Note: the PDK is modified. The flow below ran on IHP SG13G2 with a modified .lib file, in which the cells' delays, pin capacitances and power were randomly rescaled. The results are therefore not those of the original IHP SG13G2. The other PDK files (.lef, .gds, wire RC) are unchanged.

===== config.mk =====
export PLATFORM = ihp-sg13g2
export DESIGN_NAME = mem_sim_latency
export DESIGN_NICKNAME = d
export VERILOG_FILES = /design/src/rtl/mem_sim_pkg.sv /design/src/rtl/mem_sim_array.sv /design/src/rtl/mem_sim_latency.sv
export SDC_FILE = /design/constraint.sdc
export NUM_CORES = 1
export LEC_CHECK = 0
export BUFFER_PORTS_ARGS = -buffer_cell sg13g2_buf_2
export CORE_MARGIN = 20
export CORE_UTILIZATION = 50
export DETAILED_ROUTE_END_ITERATION = 7
export GPL_ROUTABILITY_DRIVEN = 0
export LIB_FILES = /design/modified/sg13g2_stdcell_typ_1p20V_25C.lib
export PLACE_DENSITY = 0.69
export SETUP_SLACK_MARGIN = 0.3
export SYNTH_ARGS = -nofsm -noshare
export SYNTH_HDL_FRONTEND = slang
export SYNTH_SLANG_ARGS = --single-unit

===== constraint.sdc =====
create_clock -name clk -period 2.3 [get_ports clk]
set_input_delay 0.115 -clock clk [delete_from_list [all_inputs] [get_ports clk]]
set_output_delay 0.115 -clock clk [all_outputs]
set_load 0.05 [all_outputs]

===== src/rtl/mem_sim_pkg.sv =====
// Shared definitions for the latency-modelling memory: FSM encoding and counter width.
package mem_sim_pkg;

  localparam int CNT_W = 4;

  typedef enum logic [1:0] {
    ST_CLEAR = 2'd0,
    ST_IDLE  = 2'd1,
    ST_WAIT  = 2'd2
  } state_t;

endpackage


===== src/rtl/mem_sim_array.sv =====
// Storage array: one synchronous write port, one asynchronous read port, no reset.
module mem_sim_array #(
  parameter int logsize = 4,
  parameter int width   = 8
) (
  input  logic               clk,
  input  logic               we,
  input  logic [logsize-1:0] waddr,
  input  logic [width-1:0]   wdata,
  input  logic [logsize-1:0] raddr,
  output logic [width-1:0]   rdata
);

  logic [width-1:0] mem_q [2**logsize];

  always_ff @(posedge clk) begin
    if (we) mem_q[waddr] <= wdata;
  end

  assign rdata = mem_q[raddr];

endmodule


===== src/rtl/mem_sim_latency.sv =====
// Memory model with a fixed access latency and a power-up clear sweep.
// Handshake: a request is taken on a rising edge with doit=1 and busy=0; doit while busy=1 is dropped.
module mem_sim_latency
  import mem_sim_pkg::*;
#(
  parameter int               logsize     = 4,
  parameter int               width       = 8,
  parameter int               latency     = 3,
  parameter logic [width-1:0] clear_value = '0
) (
  input  logic               clk,
  input  logic               init,
  input  logic [logsize-1:0] addr,
  input  logic [width-1:0]   wdata,
  input  logic               wselect,
  input  logic               doit,
  output logic               busy,
  output logic               rvalid,
  output logic [width-1:0]   rdata,
  output logic [1:0]         dbg_state
);

  localparam logic [logsize-1:0] PTR_MAX = '1;
  localparam logic [CNT_W-1:0]   LAT_M1  = CNT_W'(latency - 1);

  state_t             state_q, state_d;
  logic [logsize-1:0] ptr_q, ptr_d;
  logic [CNT_W-1:0]   cnt_q, cnt_d;
  logic [logsize-1:0] cap_addr_q, cap_addr_d;
  logic [width-1:0]   cap_wdata_q, cap_wdata_d;
  logic               cap_wsel_q, cap_wsel_d;
  logic [width-1:0]   rdata_q, rdata_d;
  logic               rvalid_q, rvalid_d;

  logic               mem_we;
  logic [logsize-1:0] mem_waddr;
  logic [width-1:0]   mem_wdata;
  logic [width-1:0]   mem_rdata;

  mem_sim_array #(
    .logsize (logsize),
    .width   (width)
  ) u_array (
    .clk   (clk),
    .we    (mem_we),
    .waddr (mem_waddr),
    .wdata (mem_wdata),
    .raddr (cap_addr_q),
    .rdata (mem_rdata)
  );

  always_comb begin
    state_d     = state_q;
    ptr_d       = ptr_q;
    cnt_d       = cnt_q;
    cap_addr_d  = cap_addr_q;
    cap_wdata_d = cap_wdata_q;
    cap_wsel_d  = cap_wsel_q;
    rdata_d     = rdata_q;
    rvalid_d    = 1'b0;
    mem_we      = 1'b0;
    mem_waddr   = cap_addr_q;
    mem_wdata   = cap_wdata_q;
    busy        = 1'b1;

    case (state_q)
      ST_CLEAR: begin
        mem_we    = 1'b1;
        mem_waddr = ptr_q;
        mem_wdata = clear_value;
        ptr_d     = ptr_q + 1'b1;
        if (ptr_q == PTR_MAX) state_d = ST_IDLE;
      end
      ST_IDLE: begin
        busy = 1'b0;
      end
      ST_WAIT: begin
        if (cnt_q != '0) begin
          cnt_d = cnt_q - 1'b1;
        end else begin
          // Completion cycle: finish the pending op and reopen for a new request.
          busy    = 1'b0;
          state_d = ST_IDLE;
          if (cap_wsel_q) begin
            mem_we = 1'b1;
          end else begin
            rdata_d  = mem_rdata;
            rvalid_d = 1'b1;
          end
        end
      end
      default: state_d = ST_CLEAR;
    endcase

    if (doit && !busy) begin
      state_d     = ST_WAIT;
      cnt_d       = LAT_M1;
      cap_addr_d  = addr;
      cap_wdata_d = wdata;
      cap_wsel_d  = wselect;
    end
  end

  always_ff @(posedge clk or posedge init) begin
    if (init) begin
      state_q     <= ST_CLEAR;
      ptr_q       <= '0;
      cnt_q       <= '0;
      cap_addr_q  <= '0;
      cap_wdata_q <= '0;
      cap_wsel_q  <= 1'b0;
      rdata_q     <= '0;
      rvalid_q    <= 1'b0;
    end else begin
      state_q     <= state_d;
      ptr_q       <= ptr_d;
      cnt_q       <= cnt_d;
      cap_addr_q  <= cap_addr_d;
      cap_wdata_q <= cap_wdata_d;
      cap_wsel_q  <= cap_wsel_d;
      rdata_q     <= rdata_d;
      rvalid_q    <= rvalid_d;
    end
  end

  assign rvalid    = rvalid_q;
  assign rdata     = rdata_q;
  assign dbg_state = state_q;

endmodule


===== ihp-sg13g2_excerpts/config.mk =====
# From ihp-sg13g2/config.mk (excerpt)
# The design's config.mk overrides what is set with ?=.
export DONT_USE_CELLS += \
sg13g2_lgcp_1 \
sg13g2_sighold \
sg13g2_slgcp_1 \
sg13g2_dfrbp_2
export CORE_MARGIN ?= 17.5
export PLACE_DENSITY ?= 0.65
export MIN_ROUTING_LAYER    ?= Metal2
export MAX_ROUTING_LAYER    ?= Metal5

===== ihp-sg13g2_excerpts/tech.lef =====
# From ihp-sg13g2/lef/sg13g2_tech.lef (excerpt)
LAYER Metal1
  TYPE ROUTING ;
  DIRECTION HORIZONTAL ;
  PITCH 0.42 ;
  WIDTH 0.16 ;
END Metal1
LAYER Metal2
  TYPE ROUTING ;
  DIRECTION VERTICAL ;
  PITCH 0.48 ;
  WIDTH 0.20 ;
END Metal2
LAYER Metal3
  TYPE ROUTING ;
  DIRECTION HORIZONTAL ;
  PITCH 0.42 ;
  WIDTH 0.20 ;
END Metal3
LAYER Metal4
  TYPE ROUTING ;
  DIRECTION VERTICAL ;
  PITCH 0.48 ;
  WIDTH 0.20 ;
END Metal4
LAYER Metal5
  TYPE ROUTING ;
  DIRECTION HORIZONTAL ;
  PITCH 0.42 ;
  WIDTH 0.20 ;
END Metal5
# From ihp-sg13g2/lef/sg13g2_stdcell.lef (excerpt)
SITE CoreSite
  CLASS CORE ;
  SIZE 0.48 BY 3.78 ;
END CoreSite

===== ihp-sg13g2_excerpts/setRC.tcl =====
# From ihp-sg13g2/setRC.tcl (excerpt)
# Resistance in kohm and capacitance in pF, per um of wire. Final timing uses extracted values instead.
set_layer_rc -layer Metal2 -resistance 2.53519E-03 -capacitance 1.69121E-04
set_layer_rc -layer Metal3 -resistance 1.54329E-03 -capacitance 1.82832E-04
set_layer_rc -layer Metal4 -resistance 6.31424E-04 -capacitance 1.66454E-04
set_layer_rc -layer Metal5 -resistance 6.84051E-04 -capacitance 8.57431E-05
set_wire_rc -signal -resistance 2.07259E-03 -capacitance 1.73072E-04
set_wire_rc -clock -resistance 2.48603E-03 -capacitance 1.44812E-04

===== ihp-sg13g2_excerpts/modified/cells.lib =====
/* Modified .lib (not the original IHP SG13G2 values) */
/* Excerpt of the modified library that the flow read. It holds, for a selection of cell families,
   the type with the most instances after synthesis of run 1. It also covers part of the worst setup
   path after layout of run 1. Some of that path's arcs have their delay table, with only the index
   points near the path's slews and loads. Of an arc's conditions, only those that set its delay on
   the path are kept. Further tables are examples, with their first few index points only.
   Everything else is left out. */
/* /design/modified/sg13g2_stdcell_typ_1p20V_25C.lib (modified) */
library (sg13g2_stdcell_typ_1p20V_25C) {
  delay_model : table_lookup;
  capacitive_load_unit (1,pf);
  leakage_power_unit : "1pW";
  time_unit : "1ns";
  voltage_unit : "1V";
  nom_voltage : 1.2;
  power_lut_template (POWER_7x7ds1) {
    variable_1 : input_transition_time;
    variable_2 : total_output_net_capacitance;
  }
  lu_table_template (TIMING_DELAY_7x7ds1) {
    variable_1 : input_net_transition;
    variable_2 : total_output_net_capacitance;
  }
  power_lut_template (passive_POWER_7x1ds1) {
    variable_1 : input_transition_time;
  }
  cell (sg13g2_a21oi_1) {
    area : 9.072;
    cell_leakage_power : 125.925;
    pin (Y) {
      direction : "output";
      function : "!((A1*A2)+B1)";
      max_capacitance : 0.3;
    }
    pin (A1) {
      direction : "input";
      capacitance : 0.00379754;
      rise_capacitance : 0.00376226;
      fall_capacitance : 0.00383282;
    }
    pin (A2) {
      direction : "input";
      capacitance : 0.00384236;
      rise_capacitance : 0.00390073;
      fall_capacitance : 0.00378398;
    }
    pin (B1) {
      direction : "input";
      capacitance : 0.00362665;
      rise_capacitance : 0.00371549;
      fall_capacitance : 0.00353782;
    }
  }
  cell (sg13g2_a21oi_2) {
    area : 14.5152;
    pin (Y) {
      direction : "output";
      function : "!((A1*A2)+B1)";
      max_capacitance : 0.6;
      timing () {
        related_pin : "A1";
        timing_sense : negative_unate;
        timing_type : combinational;
        cell_fall (TIMING_DELAY_7x7ds1) {
          index_1 ("0.174, 0.3294");
          index_2 ("0.001, 0.0468");
          values ( \
            "0.106478, 0.280485", \
            "0.137211, 0.357544" \
          );
        }
      }
    }
    pin (A1) {
      direction : "input";
      capacitance : 0.00732443;
      rise_capacitance : 0.00725522;
      fall_capacitance : 0.00739363;
    }
    pin (A2) {
      direction : "input";
      capacitance : 0.00766115;
      rise_capacitance : 0.00777591;
      fall_capacitance : 0.00754639;
    }
    pin (B1) {
      direction : "input";
      capacitance : 0.00710654;
      rise_capacitance : 0.00728488;
      fall_capacitance : 0.00692819;
    }
  }
  cell (sg13g2_and2_1) {
    area : 9.072;
    cell_leakage_power : 206.415;
    pin (X) {
      direction : "output";
      function : "(A*B)";
      max_capacitance : 0.3;
      timing () {
        related_pin : "A";
        timing_sense : positive_unate;
        timing_type : combinational;
        cell_rise (TIMING_DELAY_7x7ds1) {
          index_1 ("0.0186, 0.0966");
          index_2 ("0.001, 0.0234, 0.039");
          values ( \
            "0.079557, 0.162098, 0.214542", \
            "0.118185, 0.201894, 0.254246" \
          );
        }
      }
    }
    pin (A) {
      direction : "input";
      capacitance : 0.00284767;
      rise_capacitance : 0.00284969;
      fall_capacitance : 0.00284563;
    }
    pin (B) {
      direction : "input";
      capacitance : 0.00284045;
      rise_capacitance : 0.00290024;
      fall_capacitance : 0.00278067;
    }
  }
  cell (sg13g2_buf_2) {
    area : 9.072;
    pin (X) {
      direction : "output";
      function : "A";
      max_capacitance : 0.6;
      timing () {
        related_pin : "A";
        timing_sense : positive_unate;
        timing_type : combinational;
        cell_rise (TIMING_DELAY_7x7ds1) {
          index_1 ("0.174, 0.3294, 0.6408");
          index_2 ("0.001, 0.0468, 0.078");
          values ( \
            "0.184841, 0.298974, 0.367714", \
            "0.239883, 0.360656, 0.428277", \
            "0.315471, 0.451766, 0.518678" \
          );
        }
      }
    }
    pin (A) {
      direction : "input";
      capacitance : 0.00298596;
      rise_capacitance : 0.00303582;
      fall_capacitance : 0.00293609;
    }
  }
  cell (sg13g2_buf_4) {
    area : 14.5152;
    cell_leakage_power : 509.405;
    pin (X) {
      direction : "output";
      function : "A";
      max_capacitance : 1.2;
      internal_power () {
        related_pin : "A";
        rise_power (POWER_7x7ds1) {
          index_1 ("0.0186, 0.0966");
          index_2 ("0.001, 0.0936, 0.156");
          values ( \
            "0.019553, 0.0214834, 0.021637", \
            "0.0192665, 0.0206128, 0.0209454" \
          );
        }
      }
    }
    pin (A) {
      direction : "input";
      capacitance : 0.00422045;
      rise_capacitance : 0.00439949;
      fall_capacitance : 0.00404143;
    }
  }
  cell (sg13g2_buf_8) {
    area : 23.5872;
    pin (X) {
      direction : "output";
      function : "A";
      max_capacitance : 2.4;
      timing () {
        related_pin : "A";
        timing_sense : positive_unate;
        timing_type : combinational;
        cell_fall (TIMING_DELAY_7x7ds1) {
          index_1 ("0.0966, 0.174, 0.3294");
          index_2 ("0.001, 0.1872");
          values ( \
            "0.157311, 0.262113", \
            "0.196151, 0.304351", \
            "0.252258, 0.368132" \
          );
        }
      }
    }
    pin (A) {
      direction : "input";
      capacitance : 0.00976499;
      rise_capacitance : 0.00992809;
      fall_capacitance : 0.0096019;
    }
  }
  cell (sg13g2_dfrbpq_1) {
    area : 48.9888;
    cell_leakage_power : 367.572;
    pin (Q) {
      direction : "output";
      function : "IQ";
      max_capacitance : 0.3;
    }
    pin (CLK) {
      direction : "input";
      capacitance : 0.00321283;
      rise_capacitance : 0.00344445;
      fall_capacitance : 0.00294261;
      internal_power () {
        rise_power (passive_POWER_7x1ds1) {
          index_1 ("0.0186, 0.0966, 0.174");
          values ( \
            "0.00938978, 0.00906142, 0.00908386" \
          );
        }
      }
    }
    pin (D) {
      direction : "input";
      capacitance : 0.00164676;
      rise_capacitance : 0.00163505;
      fall_capacitance : 0.00165848;
    }
    pin (RESET_B) {
      direction : "input";
      capacitance : 0.00590053;
      rise_capacitance : 0.00591204;
      fall_capacitance : 0.00589092;
    }
    ff (IQ,IQN) {
      clear : "RESET_B'";
      clocked_on : "CLK";
      next_state : "D";
    }
  }
  cell (sg13g2_dfrbpq_2) {
    area : 50.8032;
    pin (Q) {
      direction : "output";
      function : "IQ";
      max_capacitance : 0.6;
      timing () {
        related_pin : "CLK";
        timing_sense : non_unate;
        timing_type : rising_edge;
        cell_fall (TIMING_DELAY_7x7ds1) {
          index_1 ("0.0186, 0.0966, 0.174");
          index_2 ("0.001, 0.0468");
          values ( \
            "0.258534, 0.355212", \
            "0.316778, 0.413345", \
            "0.356016, 0.452575" \
          );
        }
      }
    }
    pin (CLK) {
      direction : "input";
      capacitance : 0.00322371;
      rise_capacitance : 0.00345572;
      fall_capacitance : 0.00295302;
    }
    pin (D) {
      direction : "input";
      capacitance : 0.001651;
      rise_capacitance : 0.00163946;
      fall_capacitance : 0.00166256;
    }
    pin (RESET_B) {
      direction : "input";
      capacitance : 0.00595164;
      rise_capacitance : 0.00596365;
      fall_capacitance : 0.00594162;
    }
    ff (IQ,IQN) {
      clear : "RESET_B'";
      clocked_on : "CLK";
      next_state : "D";
    }
  }
  cell (sg13g2_inv_1) {
    area : 5.4432;
    cell_leakage_power : 83.7943;
    pin (Y) {
      direction : "output";
      function : "!(A)";
      max_capacitance : 0.3;
      timing () {
        related_pin : "A";
        timing_sense : negative_unate;
        timing_type : combinational;
        cell_rise (TIMING_DELAY_7x7ds1) {
          index_1 ("0.0186, 0.0966");
          index_2 ("0.001, 0.0234");
          values ( \
            "0.0283793, 0.117158", \
            "0.0549701, 0.175783" \
          );
        }
      }
    }
    pin (A) {
      direction : "input";
      capacitance : 0.00372769;
      rise_capacitance : 0.00379496;
      fall_capacitance : 0.00366042;
    }
  }
  cell (sg13g2_mux2_1) {
    area : 18.144;
    cell_leakage_power : 261.119;
    pin (X) {
      direction : "output";
      function : "(!S*A0)+(S*A1)";
      max_capacitance : 0.3;
      timing () {
        related_pin : "S";
        timing_sense : negative_unate;
        timing_type : combinational;
        when : "(A0 * !A1)";
        cell_fall (TIMING_DELAY_7x7ds1) {
          index_1 ("0.0966, 0.174");
          index_2 ("0.001, 0.0234, 0.039");
          values ( \
            "0.280347, 0.387935, 0.447021", \
            "0.315024, 0.422419, 0.481748" \
          );
        }
      }
      internal_power () {
        related_pin : "S";
        rise_power (POWER_7x7ds1) {
          index_1 ("0.0186, 0.0966, 0.174");
          index_2 ("0.001, 0.0234");
          values ( \
            "0.00644451, 0.00671473", \
            "0.00637966, 0.00663618", \
            "0.0063575, 0.00656376" \
          );
        }
      }
    }
    pin (A0) {
      direction : "input";
      capacitance : 0.00294738;
      rise_capacitance : 0.00299239;
      fall_capacitance : 0.00290236;
    }
    pin (A1) {
      direction : "input";
      capacitance : 0.00305769;
      rise_capacitance : 0.00310251;
      fall_capacitance : 0.00301286;
    }
    pin (S) {
      direction : "input";
      capacitance : 0.00535333;
      rise_capacitance : 0.00540239;
      fall_capacitance : 0.00530427;
    }
  }
  cell (sg13g2_nand2b_1) {
    area : 9.072;
    cell_leakage_power : 189.068;
    pin (Y) {
      direction : "output";
      function : "!(!A_N*B)";
      max_capacitance : 0.3;
      timing () {
        related_pin : "A_N";
        timing_sense : positive_unate;
        timing_type : combinational;
        cell_rise (TIMING_DELAY_7x7ds1) {
          index_1 ("0.0186, 0.0966");
          index_2 ("0.001, 0.0234, 0.039");
          values ( \
            "0.0864692, 0.195155, 0.267399", \
            "0.141832, 0.251465, 0.32402" \
          );
        }
      }
    }
    pin (A_N) {
      direction : "input";
      capacitance : 0.00269062;
      rise_capacitance : 0.00272652;
      fall_capacitance : 0.00265471;
    }
    pin (B) {
      direction : "input";
      capacitance : 0.00363044;
      rise_capacitance : 0.00377245;
      fall_capacitance : 0.00348845;
    }
  }
  cell (sg13g2_nor4_2) {
    area : 21.7728;
    cell_leakage_power : 221.484;
    pin (Y) {
      direction : "output";
      function : "!(A+B+C+D)";
      max_capacitance : 0.6;
      timing () {
        related_pin : "A";
        timing_sense : negative_unate;
        timing_type : combinational;
        cell_rise (TIMING_DELAY_7x7ds1) {
          index_1 ("0.0186, 0.0966, 0.174");
          index_2 ("0.001, 0.0468");
          values ( \
            "0.132333, 0.459476", \
            "0.162625, 0.490423", \
            "0.182444, 0.513668" \
          );
        }
      }
      timing () {
        related_pin : "D";
        timing_sense : negative_unate;
        timing_type : combinational;
        cell_rise (TIMING_DELAY_7x7ds1) {
          index_1 ("0.0186, 0.0966");
          index_2 ("0.001, 0.0468");
          values ( \
            "0.0740964, 0.404498", \
            "0.102979, 0.434982" \
          );
        }
      }
    }
    pin (A) {
      direction : "input";
      capacitance : 0.00587406;
      rise_capacitance : 0.0058062;
      fall_capacitance : 0.00594191;
    }
    pin (B) {
      direction : "input";
      capacitance : 0.0058315;
      rise_capacitance : 0.00581381;
      fall_capacitance : 0.00584919;
    }
    pin (C) {
      direction : "input";
      capacitance : 0.0057855;
      rise_capacitance : 0.00581415;
      fall_capacitance : 0.00575685;
    }
    pin (D) {
      direction : "input";
      capacitance : 0.00564465;
      rise_capacitance : 0.00583305;
      fall_capacitance : 0.00545625;
    }
  }
  cell (sg13g2_o21ai_1) {
    area : 9.072;
    cell_leakage_power : 146.902;
    pin (Y) {
      direction : "output";
      function : "!((A1+A2)*B1)";
      max_capacitance : 0.3;
      timing () {
        related_pin : "A1";
        timing_sense : negative_unate;
        timing_type : combinational;
        cell_rise (TIMING_DELAY_7x7ds1) {
          index_1 ("0.0186, 0.0966, 0.174");
          index_2 ("0.001, 0.0234, 0.039");
          values ( \
            "0.0969202, 0.324259, 0.479927", \
            "0.138255, 0.371246, 0.527324", \
            "0.165132, 0.411459, 0.568109" \
          );
        }
      }
    }
    pin (A1) {
      direction : "input";
      capacitance : 0.00505732;
      rise_capacitance : 0.00519627;
      fall_capacitance : 0.00491838;
    }
    pin (A2) {
      direction : "input";
      capacitance : 0.0050109;
      rise_capacitance : 0.00529131;
      fall_capacitance : 0.00473049;
    }
    pin (B1) {
      direction : "input";
      capacitance : 0.00481445;
      rise_capacitance : 0.00494943;
      fall_capacitance : 0.00467946;
    }
  }
  cell (sg13g2_or4_2) {
    area : 16.3296;
    cell_leakage_power : 137.769;
    pin (X) {
      direction : "output";
      function : "(A+B+C+D)";
      max_capacitance : 0.6;
      timing () {
        related_pin : "A";
        timing_sense : positive_unate;
        timing_type : combinational;
        cell_rise (TIMING_DELAY_7x7ds1) {
          index_1 ("0.0186, 0.0966, 0.174");
          index_2 ("0.001, 0.0468, 0.078");
          values ( \
            "0.0901493, 0.177871, 0.229324", \
            "0.142795, 0.230806, 0.282216", \
            "0.181119, 0.27122, 0.322297" \
          );
        }
      }
    }
    pin (A) {
      direction : "input";
      capacitance : 0.00290175;
      rise_capacitance : 0.00291382;
      fall_capacitance : 0.00288967;
    }
    pin (B) {
      direction : "input";
      capacitance : 0.0028195;
      rise_capacitance : 0.00285578;
      fall_capacitance : 0.00278321;
    }
    pin (C) {
      direction : "input";
      capacitance : 0.00278375;
      rise_capacitance : 0.00283881;
      fall_capacitance : 0.0027287;
    }
    pin (D) {
      direction : "input";
      capacitance : 0.00268721;
      rise_capacitance : 0.002806;
      fall_capacitance : 0.00256842;
    }
  }
  cell (sg13g2_tiehi) {
    area : 7.2576;
    cell_leakage_power : 59.2274;
    pin (L_HI) {
      direction : "output";
      function : "1";
    }
  }
  cell (sg13g2_xnor2_1) {
    area : 14.5152;
    cell_leakage_power : 144.128;
    pin (Y) {
      direction : "output";
      function : "!(A^B)";
      max_capacitance : 0.3;
      timing () {
        related_pin : "A";
        timing_sense : non_unate;
        timing_type : combinational;
        cell_rise (TIMING_DELAY_7x7ds1) {
          index_1 ("0.0186, 0.0966");
          index_2 ("0.001, 0.0234, 0.039");
          values ( \
            "0.0788743, 0.270302, 0.400703", \
            "0.11881, 0.316945, 0.447875" \
          );
        }
      }
    }
    pin (A) {
      direction : "input";
      capacitance : 0.00702724;
      rise_capacitance : 0.00706873;
      fall_capacitance : 0.00698575;
    }
    pin (B) {
      direction : "input";
      capacitance : 0.00636039;
      rise_capacitance : 0.00638701;
      fall_capacitance : 0.00633376;
    }
  }
}

(results with the modified .lib)
* After elaboration in Yosys (flattened, before gate mapping)
Memories as Yosys holds them, arrays and structs flattened. A register that Yosys moved wholly into a read port is not among the register bits.
Cells that the tools add are included.
** Word-level totals
- Memories kept :: 1
- Flip-flop bits (word level) :: 24
- Memory bits (writable) :: 128
- Input bits :: 16
** Memory list
- u_array.mem_q :: depth 16, bits a word 8, read ports 1, clocked after memory_dff 1, wr ports 1, RTL line mem_sim_array.sv:14 : logic [width-1:0] mem_q [2**logsize];
** Cells by class
- Bitwise operators :: 2
- Equal/unequal tests :: 6
- Muxes and demuxes :: 19
- Add/subtract/negate cells :: 2
- Reduce and logical (&&, ||, !) cells :: 9
** Operators with widths (number)
- 4-bit 2-to-1 mux :: 4
- 1-bit 2-to-1 mux :: 8
- 8-bit 2-to-1 mux :: 1
- 2-bit 2-to-1 mux :: 3
- 3-bit inequality test (second input constant) :: 2
- 2-bit case mux with 3 select lines :: 1
- 3-bit AND reduction :: 2
- 4-bit by 1-bit adder with 4-bit output (second input constant) :: 1
- 4-bit == test (second input constant) :: 1
- 1-bit case mux with 2 select lines :: 2
- 2-bit nonzero test :: 2
- 4-bit nonzero test :: 1
- 4-bit by 1-bit subtractor with 4-bit output (second input constant) :: 1
- 2-bit by 1-bit == test with 1-bit output (second input constant) :: 1
- 2-bit == test (second input constant) :: 1
- 2-bit logical NOT :: 1
- 2-bit inequality test (second input constant) :: 1
- 1-bit inverter :: 2
- 2-bit AND reduction :: 1
- 1-bit logical AND :: 1
- 1-bit logical NOT :: 1

* Longest topological paths before layout
Gate-level depths: netlist of run 1.
- Word-level depth :: 7
- Mapped depth :: 8
- Gate-level depth less buffers :: 4

* Modules after synthesis
From an unflattened synthesis of run 1, not the netlist that was laid out.
** Unflattened totals
- Cells, all modules :: 497
- Area, all modules :: 13494.8 µm²
** By module, submodules not included
- mem_sim_array :: area an instance 10923.9 µm², instances 1, cells an instance 386, sequential area each 6270.6 µm²
- mem_sim_latency :: area an instance 2570.9 µm², instances 1, cells an instance 111, sequential area each 1567.6 µm²

* Worst setup path before layout of run 1
OpenSTA, ideal clock, no wires.
- Kind :: register to register
- Start point :: register state_q[1], in the netlist dbg_state[1]
- End point :: register cap_addr_q[3]
- Stages on the path, launching flop included :: 8
- Arrival time :: 2.402 ns
- Library setup time :: 0.202 ns
- Path buffers :: 3
- Required time :: 2.098 ns
- Slack :: -0.304 ns
- Path through :: dfrbpq_1 buf_4 nor2b_1 a21oi_1 nand2b_1 buf_4 buf_8 mux2_1
** On the way
- Cells in the longest elaborated chain, start to end :: 4
- Elaborated cells on any way between the ends :: 5
- Classes of those cells :: eq/ne (2); mux (1); reduce/logical (2)
** Ends and longest elaborated chain
- start: declaration :: RTL line mem_sim_latency.sv:26 : state_t state_q, state_d;
- start signal: assignment :: RTL line mem_sim_latency.sv:115 : state_q <= state_d;
- 2-bit == test / 2-bit by 1-bit == test with 1-bit output (equally long branches) :: RTL line mem_sim_latency.sv:66 : case (state_q)
- 1-bit case mux with 2 select lines * :: RTL line mem_sim_latency.sv:66
- net busy :: RTL line mem_sim_latency.sv:17 : output logic busy,
- 1-bit logical NOT * :: RTL line mem_sim_latency.sv:95 : if (doit && !busy) begin
- 1-bit logical AND * :: RTL line mem_sim_latency.sv:95
- end signal: assignment :: RTL line mem_sim_latency.sv:118 : cap_addr_q <= cap_addr_d;
- end: declaration :: RTL line mem_sim_latency.sv:29 : logic [logsize-1:0] cap_addr_q, cap_addr_d;
The timed path passes the listed nets; every way through them passes the cells marked *.
A chain may end at the register's enable or synchronous reset.

* Worst setup path after layout of run 1
- Start point :: register cnt_q[1]
- End point :: memory u_array.mem_q[10][0]
** On the way
- Cells in the longest elaborated chain, start to end :: 5
** Ends and longest elaborated chain
- start: declaration :: RTL line mem_sim_latency.sv:28 : logic [CNT_W-1:0] cnt_q, cnt_d;
- start signal: assignment :: RTL line mem_sim_latency.sv:117 : cnt_q <= cnt_d;
- 4-bit nonzero test :: RTL line mem_sim_latency.sv:78 : if (cnt_q != '0) begin
- 1-bit 2-to-1 mux :: RTL line mem_sim_latency.sv:78
- 1-bit case mux with 2 select lines :: RTL line mem_sim_latency.sv:66
- 1-bit 2-to-1 mux :: RTL line mem_sim_array.sv:17 : if (we) mem_q[waddr] <= wdata;
- 1-bit 2-to-1 mux (implied by the code) :: RTL line mem_sim_array.sv:17
- end: declaration :: RTL line mem_sim_array.sv:14
No other way between the ends.

* Use of the excerpt's cells after synthesis of run 1
** Cells by type
- dfrbpq_1 :: number 160, total area 7838.2 µm²
- mux2_1 :: number 130, total area 2358.7 µm²
- buf_4 :: number 20, total area 290.3 µm²
- buf_8 :: number 15, total area 353.8 µm²
- nand2b_1 :: number 13, total area 117.9 µm²
- and2_1 :: number 12, total area 108.9 µm²
- buf_2 :: number 12, total area 108.9 µm²
- nor4_2 :: number 11, total area 239.5 µm²
- a21oi_1 :: number 5, total area 45.4 µm²
- o21ai_1 :: number 4, total area 36.3 µm²
- xnor2_1 :: number 3, total area 43.5 µm²
- inv_1 :: number 2, total area 10.9 µm²
- or4_2 :: number 1, total area 16.3 µm²
- a21oi_2 :: number 1, total area 14.5 µm²
- tiehi :: number 1, total area 7.3 µm²
- other types (15) :: number 103, total area 2389.5 µm²
- total :: number 493, total area 13979.9 µm²

* Slew, load and delay along the final worst setup path of run 1
Extracted parasitics: loads include the wires, and delays are computed at the effective capacitance, not at the whole load.
** Start of the path
- Kind :: register to register
- Clock arrival at the launching flip-flop :: 0.6763 ns
** Arc by arc
- dfrbpq_2 :: pins CLK -> Q, transitions rise -> fall, wire delay to the input 0.0000 ns, slew at the input 0.0483 ns, output load 0.0139 pF, cell delay 0.3078 ns
- nor4_2 :: pins A -> Y, transitions fall -> rise, wire delay to the input 0.0002 ns, slew at the input 0.0533 ns, output load 0.0134 pF, cell delay 0.2348 ns
- a21oi_2 :: pins A1 -> Y, transitions rise -> fall, wire delay to the input 0.0001 ns, slew at the input 0.2022 ns, output load 0.0334 pF, cell delay 0.2407 ns
- buf_8 :: pins A -> X, transitions fall -> fall, wire delay to the input 0.0005 ns, slew at the input 0.1868 ns, output load 0.0366 pF, cell delay 0.2214 ns
- nor4_2 :: pins D -> Y, transitions fall -> rise, wire delay to the input 0.0006 ns, slew at the input 0.0547 ns, output load 0.0270 pF, cell delay 0.2754 ns
- buf_2 :: pins A -> X, transitions rise -> rise, wire delay to the input 0.0003 ns, slew at the input 0.3317 ns, output load 0.0219 pF, cell delay 0.2954 ns
- mux2_1 :: pins S -> X, transitions rise -> fall, wire delay to the input 0.0003 ns, slew at the input 0.0995 ns, output load 0.0064 pF, cell delay 0.3075 ns
** At the end point
- Arrival time :: 2.5616 ns
- Required time :: 2.7723 ns
- Slack :: 0.2106 ns

(results with the modified .lib)
==> results of run 1 <==
[registers in the layout, indices dropped and copies added, names as in the netlist]
name	flops
cap_wdata_q	8
dbg_state	2
ptr_q	4
u_array.mem_q	128
rvalid	1
rdata	8
cap_addr_q	4
cnt_q	4
cap_wsel_q	1
[timing repair]
action,4_1_cts,5_1_grt
hold buffers,14,0
setup buffers,8,17
resized for setup,40,43
pin swaps,8,14
endpoints found under the setup margin,129,147
endpoints found under the hold margin,15,0
[cell usage after synthesis (7+ instances only)]
| cell | n | area, sq um |
|---|---|---|
| and2_1 | 12 | 109 |
| buf_1 | 7 | 50.8 |
| buf_2 | 12 | 109 |
| buf_4 | 20 | 290 |
| buf_8 | 15 | 354 |
| dfrbpq_1 | 160 | 7840 |
| mux2_1 | 130 | 2360 |
| mux2_2 | 26 | 519 |
| mux4_1 | 40 | 1520 |
| nand2b_1 | 13 | 118 |
| nor4_1 | 9 | 98.0 |
| nor4_2 | 11 | 240 |
[how the worst max path moves through the flow]
stage | to | start
floorplan | u_array.mem_q[12][7] | dbg_state[0]
global placement | u_array.mem_q[10][3] | cnt_q[2]
detailed placement | u_array.mem_q[1][5] | dbg_state[1]
CTS | u_array.mem_q[5][5] | cnt_q[3]
global route | u_array.mem_q[12][5] | cnt_q[1]
finish | u_array.mem_q[10][0] | cnt_q[1]
[worst reg2reg max path, stage by stage, from the launching register on]
cell and delay, ns:
dfrbpq_2 0.31, nor4_2 0.23, a21oi_2 0.24, buf_8 0.22, nor4_2 0.28, buf_2 0.30
mux2_1 0.31
[power groups by stage]
stage / registers, mW / clock network [mW] / logic [mW]
after floorplan: 4.91 / 0 / 2.87
after global placement: 4.92 / 0 / 3.46
after detailed placement: 4.96 / 0 / 3.51
after CTS: 4.92 / 3.35 / 3.77
after global routing: 5.00 / 3.50 / 4.36
final: 4.92 / 3.33 / 4.10
[placed cells by master, fill, tap and decap left out, types with 2 or more instances in the layout]
master / n
buf_16: 21
buf_2: 52
and2_1: 11
nor2b_1: 2
buf_1: 40
a22oi_1: 2
nor2_1: 2
dfrbpq_2: 11
o21ai_1: 4
buf_8: 56
a21oi_2: 4
a21oi_1: 2
mux4_1: 40
nand2_1: 4
buf_4: 8
mux2_1: 127
mux2_2: 29
xnor2_1: 3
nand3_1: 2
dlygate4sd3_1: 14
nand2b_1: 12
dfrbpq_1: 149
tiehi: 128
nor4_2: 19
[final cells by class]
type,count,area share
flip-flops and latches,160,0.446
multi-input cells,276,0.309
repair buffers,140,0.106
clock buffers,51,0.0861
tie cells,128,0.0527
inverters,2,0.000720
[routing by layer]
metal   global-route usage  vias to the layer above  wire, um
Metal1                   -                     2379         -
Metal2               0.184                     2185     13200
Metal3               0.129                       54     11000
Metal4                   0                        0       321
Metal5                   0                        -         0
[metrics by stage]
step | utilization | power, mW | cell area, sq um
2_1_floorplan | - | 7.78 | 15000
3_3_place_gp | 0.559 | 8.39 | 15200
3_5_place_dp | 0.559 | 8.48 | 15200
4_1_cts | 0.633 | 12.0 | 17200
5_1_grt | 0.649 | 12.9 | 17600
6_report | 0.649 | 12.4 | 17600
[cell families (layout without fill, tap and decap cells)]
group	count (synthesis)	after routing
AOI/OAI and AO/OA	12	12
other	1	128
DFF	160	160
and+or+nand+nor	64	64
xor gates and xnor gates	4	4
muxes	196	196
buffers and inverters	56	193
==> reports/metrics.cfg, run 1 <==
[status]
outcome=complete, but fails checks
violations=fanout limit

[final_layout]
antenna_cells=0
layout-drive-gt1-share=0.277
multi_input_area_sq_um=5450
seq_area_sq_um=7860
stdcell_count=757
fin_nets=773
syn2layout_area_growth_pct=26.1
fillers=1150

[floorplan]
start_util=0.515
chipWidth_um=207
dieArea_sq_um=42900
n_tap_cell=0
pin_count=28
num_rows=43
coreArea_sq_um=27200
dieHeight_um=207

[critical_path]
rr_startpoint=cnt_q[1]
crit_chain=nor4_2, a21oi_2, buf_8, nor4_2, buf_2, mux2_1
crit_family=buffers and inverters
r2r_end=u_array.mem_q[10][0]
critPathSlowestCell=dfrbpq_2
cp_max_fo=6
endpoint_kind=flop
arrival_ns=2.56
start_kind=flop
r2r_cells=6
slowest_delay_ns=0.31
criticalPathCategory=flop to flop
critical_path_buf_inv_count=2
critPathRequiredTime_ns=2.77
ff2ff_setup_slack_ns=0.21
cp_num_cells=6
path_common_cell=nor4_2

[clock_network]
clockRootBuffer=buf_8
cts_buffers=49
cts_buffer_depth=3
path_clk_slew_ns=0.05
cts_tree=built
cts.sinks=160
clk_latency_ns=0.68
htree_num_levels=5

[place]
place_inst=667
dp_hpwl_um=16800
port_buffers=27
place_ws_ns=-0.203

[power_and_ir_drop]
p_per_area_nw_per_um2=701
comb_power_share=0.332
power.net_switching_mw=3.37
clkPwrFrac=0.269
p_int_mw=8.99
p_leak_nw=799
swShare=0.273
ir_drop_uv=13500
seq_power_share=0.399

[detailed_routing]
drt_iter0_drc=186
route.detailed.drc=0
routed_wl_um=24400
vias=4618
drtAntennaViolNets=0
viasPerCell=6.10
routedWlPerCell_um=32.3
drt-pass1-iter-count=4

[grt]
track_usage=0.0768
grt_pass1_wl_um=36400
overflow=0
first_global_vias=5062
grt_max_degree=17
antenna_found_initial=0

[synth]
ys.flop_type=dfrbpq_1
yosysSeqAreaShare=0.561
synth_area_sq_um=14000
ys_warn_count=1
avgSynthCellArea_sq_um=28.4
synth_comb_area_leader=multiplexers
synth-compound-area-share=0.00843
synth-xor-area-share=0.00415
yosys.area_share.simple=0.0531
synth_mux_area_frac=0.315
synth_cells=493
ys_ff_latch=160
synth.distinct_cells=30

[sta]
worst_slack_ns=0.211
slew_viol_final=0
max_freq_ghz=0.479
slew_headroom=0.842
final.period_utilization=0.908
hold_viol_final=0
drv_fanout=1
setup_violations=0
whs_ns=0.0670
skew_ns=0.0126
grt_setup_unrepaired=yes
fin_tns_setup_ns=0
period_needed_ns=2.09
tightestPinTransition_ns=0.396

[min_path]
hold_class=input pin to async pin

[job]
drv_cap=0

No activity file was read; power rests on OpenSTA's default activity.
==> run 2, diff against run 1 <==
Settings changed: PLACE_DENSITY 0.69 to 0.72.
Clock period 2.3 ns to 1.71 ns, I/O delays scaled along.
(results with the modified .lib)
==> run 2 against run 1 <==
Against the previous run:
- sequential share of layout area decreased by 2.1 points
- clock skew is 0.0019 ns higher
- core utilization increased by 3.3 points
- the flow finishes with violations (fanout limit, setup timing)
- first-iteration DRC count grew 27%
- largest cell class unchanged
- hold slack improved by 0.17 ns
- clock power rose by 33%
- flip-flop and latch count is the same
- die area unchanged
- wire length grew 7.0%
- final cell count up 7.5%
- combinational power increased by 58%
- total power grew 42%
==> reports/metrics.cfg, run 2 (synthesized netlist as in run 1, its figures left out) <==
[status]
outcome=complete, but fails checks
violations=fanout limit, setup timing

[critical_path]
critPathRequiredTime_ns=2.19
crit_family=buffers and inverters
start_kind=flop
criticalPathCategory=flop to flop
arrival_ns=2.77
path_common_cell=nor4_2
critPathSlowestCell=buf_2
crit_chain=nor4_2, a21oi_2, buf_1, buf_8, nor4_2, buf_2, mux2_1
critical_path_buf_inv_count=3
endpoint_kind=flop
cp_max_fo=4
slowest_delay_ns=0.33

[detailed_routing]
vias=4891
drt-pass1-iter-count=4
route.detailed.drc=0
routed_wl_um=26100
drt_iter0_drc=237
viasPerCell=6.01
drtAntennaViolNets=0
routedWlPerCell_um=32.1

[sta]
drv_fanout=1
period_needed_ns=2.29
slew_viol_final=0
slew_headroom=0.827
skew_ns=0.0145
max_freq_ghz=0.436
tightestPinTransition_ns=0.434
grt_setup_unrepaired=yes
final.period_utilization=1.34
hold_viol_final=0
setup_violations=153
worst_slack_ns=-0.583
fin_tns_setup_ns=-63.96

[clock_network]
clockRootBuffer=buf_8
cts_buffers=49
cts_tree=built
path_clk_slew_ns=0.04
htree_num_levels=5
cts.sinks=160
clk_latency_ns=0.68
cts_buffer_depth=3

[floorplan]
num_rows=43
n_tap_cell=0
pin_count=28
start_util=0.515
coreArea_sq_um=27200
dieArea_sq_um=42900
dieHeight_um=207
chipWidth_um=207

[final_layout]
stdcell_count=814
final_common_cell=dfrbpq_1
layout-drive-gt1-share=0.311
seq_area_sq_um=7860
multi_input_area_sq_um=5430
regMostFlops=u_array.mem_q
largest_reg_flops=128
syn2layout_area_growth_pct=32.5
antenna_cells=0
fin_nets=830
fillers=1121
layout_common_cells=dfrbpq_1, mux2_1, tiehi

[grt]
track_usage=0.0825
grt_max_degree=17
overflow=0
first_global_vias=5265
grt_pass1_wl_um=39000
antenna_found_initial=0

[place]
port_buffers=27
place_inst=723
dp_hpwl_um=18800

[job]
drv_cap=0

[power_and_ir_drop]
p_leak_nw=773
ir_drop_uv=6760
p_per_area_nw_per_um2=949

[min_path]
hold_class=input pin to async pin

run 2: metrics by stage:
| stage | power, mW | setup slack, ns | instance area [sq um] | util | hold WS [ns] |
|---|---|---|---|---|---|
| floorplan | 10.6 | -0.376 | 15100 | - | 0.203 |
| global placement | 11.7 | -0.530 | 15700 | 0.580 | 0.398 |
| detailed placement | 11.9 | -0.539 | 15700 | 0.580 | 0.406 |
| CTS | 17.1 | -0.489 | 18200 | 0.670 | 0.241 |
| global route | 18.3 | -0.680 | 18500 | 0.682 | 0.259 |
| finish | 17.6 | -0.583 | 18500 | 0.682 | 0.237 |
run 2: worst min-delay path: stages:
cell and delay (ns):
buf_2 0.09, inv_1 0.14, buf_2 0.34
run 2: path summary, 6_finish.rpt:
path,startpoint,end,slack (ns),depth (start not counted)
min in group clk,wdata[4],cap_wdata_q[4],0.33,3
worst min-delay path,init,rdata[3],0.24,3
worst max-delay path,cnt_q[3],u_array.mem_q[7][6],-0.58,7
max in group asynchronous,init,rdata[0],1.23,3
worst max register to register,cnt_q[3],u_array.mem_q[7][6],-0.58,7
worst min register to register,rdata[3],rdata[3],0.53,1
run 2: layout make-up:
cell class,count,area share
clock buffer,51,0.0820
inverter,2,0.000588
multi-input combinational,276,0.293
sequential,160,0.424
tie,128,0.0501
timing repair buffer,197,0.150
run 2: power breakdown:
group	internal [mW]	switching (mW)
Sequential	6.03	0.616
Clock	3.08	1.36
Combinational	3.74	2.75
Total	12.9	4.72
run 2: metal layers:
layer   routed length, um  vias to the layer above  global-route usage
Metal1                  -                     2502                   -
Metal2              15300                     2282               0.223
Metal3              10200                      107               0.119
Metal4                702                        0                   0
Metal5                  0                        -                   0
run 2: what timing repair did:
item,CTS,global route
endpoints found under the hold margin,15,0
endpoints found under the setup margin,163,167
resized for setup,68,43
setup buffers,16,10
pin swaps,9,9
hold buffers,14,0
==> run 3, diff against run 2 <==
Settings changed: SKIP_LAST_GASP set to 1.
(results with the modified .lib)
==> run 3 against run 2 <==
Against the previous run:
- the flow still finishes with violations (fanout limit, setup timing)
- maximum frequency decreased by 2.0%
- combinational power decreased by 0.9%
- total power decreased by 0.32%
- cell area decreased by 0.40%
- wire length decreased by 0.42%
- setup slack got worse by 0.046 ns
- sequential power about the same
- critical path depth unchanged
- largest power group unchanged
==> reports/metrics.cfg, run 3 (synthesized netlist as in run 1, its figures left out) <==
[status]
outcome=complete, but fails checks
violations=fanout limit, setup timing

[sta]
max_freq_ghz=0.428
slew_headroom=0.834
setup_violations=153
whs_ns=0.237
fin_tns_setup_ns=-65.31
period_needed_ns=2.34
grt_setup_unrepaired=yes
hold_viol_final=0
drv_fanout=1
worst_slack_ns=-0.629
tightestPinTransition_ns=0.415
slew_viol_final=0
skew_ns=0.0159
final.period_utilization=1.37

[critical_path]
ff2ff_setup_slack_ns=-0.63
critPathRequiredTime_ns=2.19
criticalPathCategory=flop to flop
start_kind=flop
arrival_ns=2.82
endpoint_kind=flop
cp_max_fo=4

[job]
drv_cap=0

[final_layout]
syn2layout_area_growth_pct=32.0
layout-drive-gt1-share=0.311
layout_common_cells=dfrbpq_1, mux2_1, tiehi
final_common_cell=dfrbpq_1
largest_reg_flops=128
post-route-util=0.680
regMostFlops=u_array.mem_q
antenna_cells=0
fin_nets=825

[floorplan]
start_util=0.515
chipWidth_um=207
dieHeight_um=207
num_rows=43
n_tap_cell=0
coreArea_sq_um=27200
pin_count=28
dieArea_sq_um=42900

[detailed_routing]
drt-pass1-iter-count=4
viasPerCell=5.99
drt_iter0_drc=189
route.detailed.drc=0
vias=4847
routedWlPerCell_um=32.2
routed_wl_um=26000
drtAntennaViolNets=0

[clock_network]
clk_latency_ns=0.68
cts_buffers=49
clockRootBuffer=buf_8
cts.sinks=160
cts_buffer_depth=3
path_clk_slew_ns=0.04
htree_num_levels=5
cts_tree=built

[power_and_ir_drop]
power.net_switching_mw=4.72
p_leak_nw=773
p_int_mw=12.8
comb_power_share=0.367
ir_drop_uv=9960
seq_power_share=0.379
clkPwrFrac=0.253
swShare=0.270
p_per_area_nw_per_um2=949
total_power_mw=17.5

[place]
dp_hpwl_um=18800
place_ws_ns=-0.539
port_buffers=27

[grt]
grt_pass1_wl_um=38900
track_usage=0.0825
antenna_found_initial=0
grt_max_degree=17
overflow=0
first_global_vias=5273

[min_path]
hold_class=input pin to async pin

==> run 3: power groups by stage <==
stage	Sequential (mW)	Clock (mW)	Combinational, mW
floorplan	6.60	0	3.99
global placement	6.62	0	5.11
detailed placement	6.68	0	5.23
global route	6.76	4.66	6.77
finish	6.65	4.44	6.43
CTS	6.64	4.47	5.99
==> run 3: layout make-up <==
class                      count  area, sq um
clock buffer                  51         1520
fill                        1136         8700
inverter                       2         10.9
multi-input combinational    276         5430
sequential                   160         7860
tie                          128          929
timing repair buffer         192         2710
==> run 3: worst paths after layout <==
path,cells after the start,end,from
worst max register to register,7,u_array.mem_q[7][6],cnt_q[3]
max in group asynchronous,3,rdata[0],init
min in group clk,3,cap_wdata_q[4],wdata[4]
worst max-delay path,7,u_array.mem_q[7][6],cnt_q[3]
worst min-delay path,3,rdata[3],init
worst min register to register,1,rdata[3],rdata[3]
==> run 3: per-layer routing <==
layer   routed length [um]  global-route usage
Metal2               15500               0.223
Metal3               10100               0.119
Metal4                 369                   0
Metal5                   0                   0
==> run 3: timing repair <==
action                                  4_1_cts  5_1_grt
gates resized for setup                      65       43
pin swaps                                     9        9
setup buffers                                16        5
cloned                                        0        0
endpoints found under the setup margin      163      167
hold endpoints to repair                     15        0
hold buffers                                 14        0
==> run 3: worst max-delay path, cell delays in order, from the launching register on <==
cell      delay (ns)
dfrbpq_2        0.30
nor4_2          0.27
a21oi_2         0.23
buf_1           0.21
buf_8           0.16
nor4_2          0.34
buf_2           0.33
mux2_1          0.32
==> run 3: per-stage QoR <==
stage | instances | instance area (sq um)
final | 809 | 18500
after global routing | 809 | 18500
after CTS | 804 | 18200
after detailed placement | 723 | 15700
after global placement | 723 | 15700
after floorplan | 620 | 15100
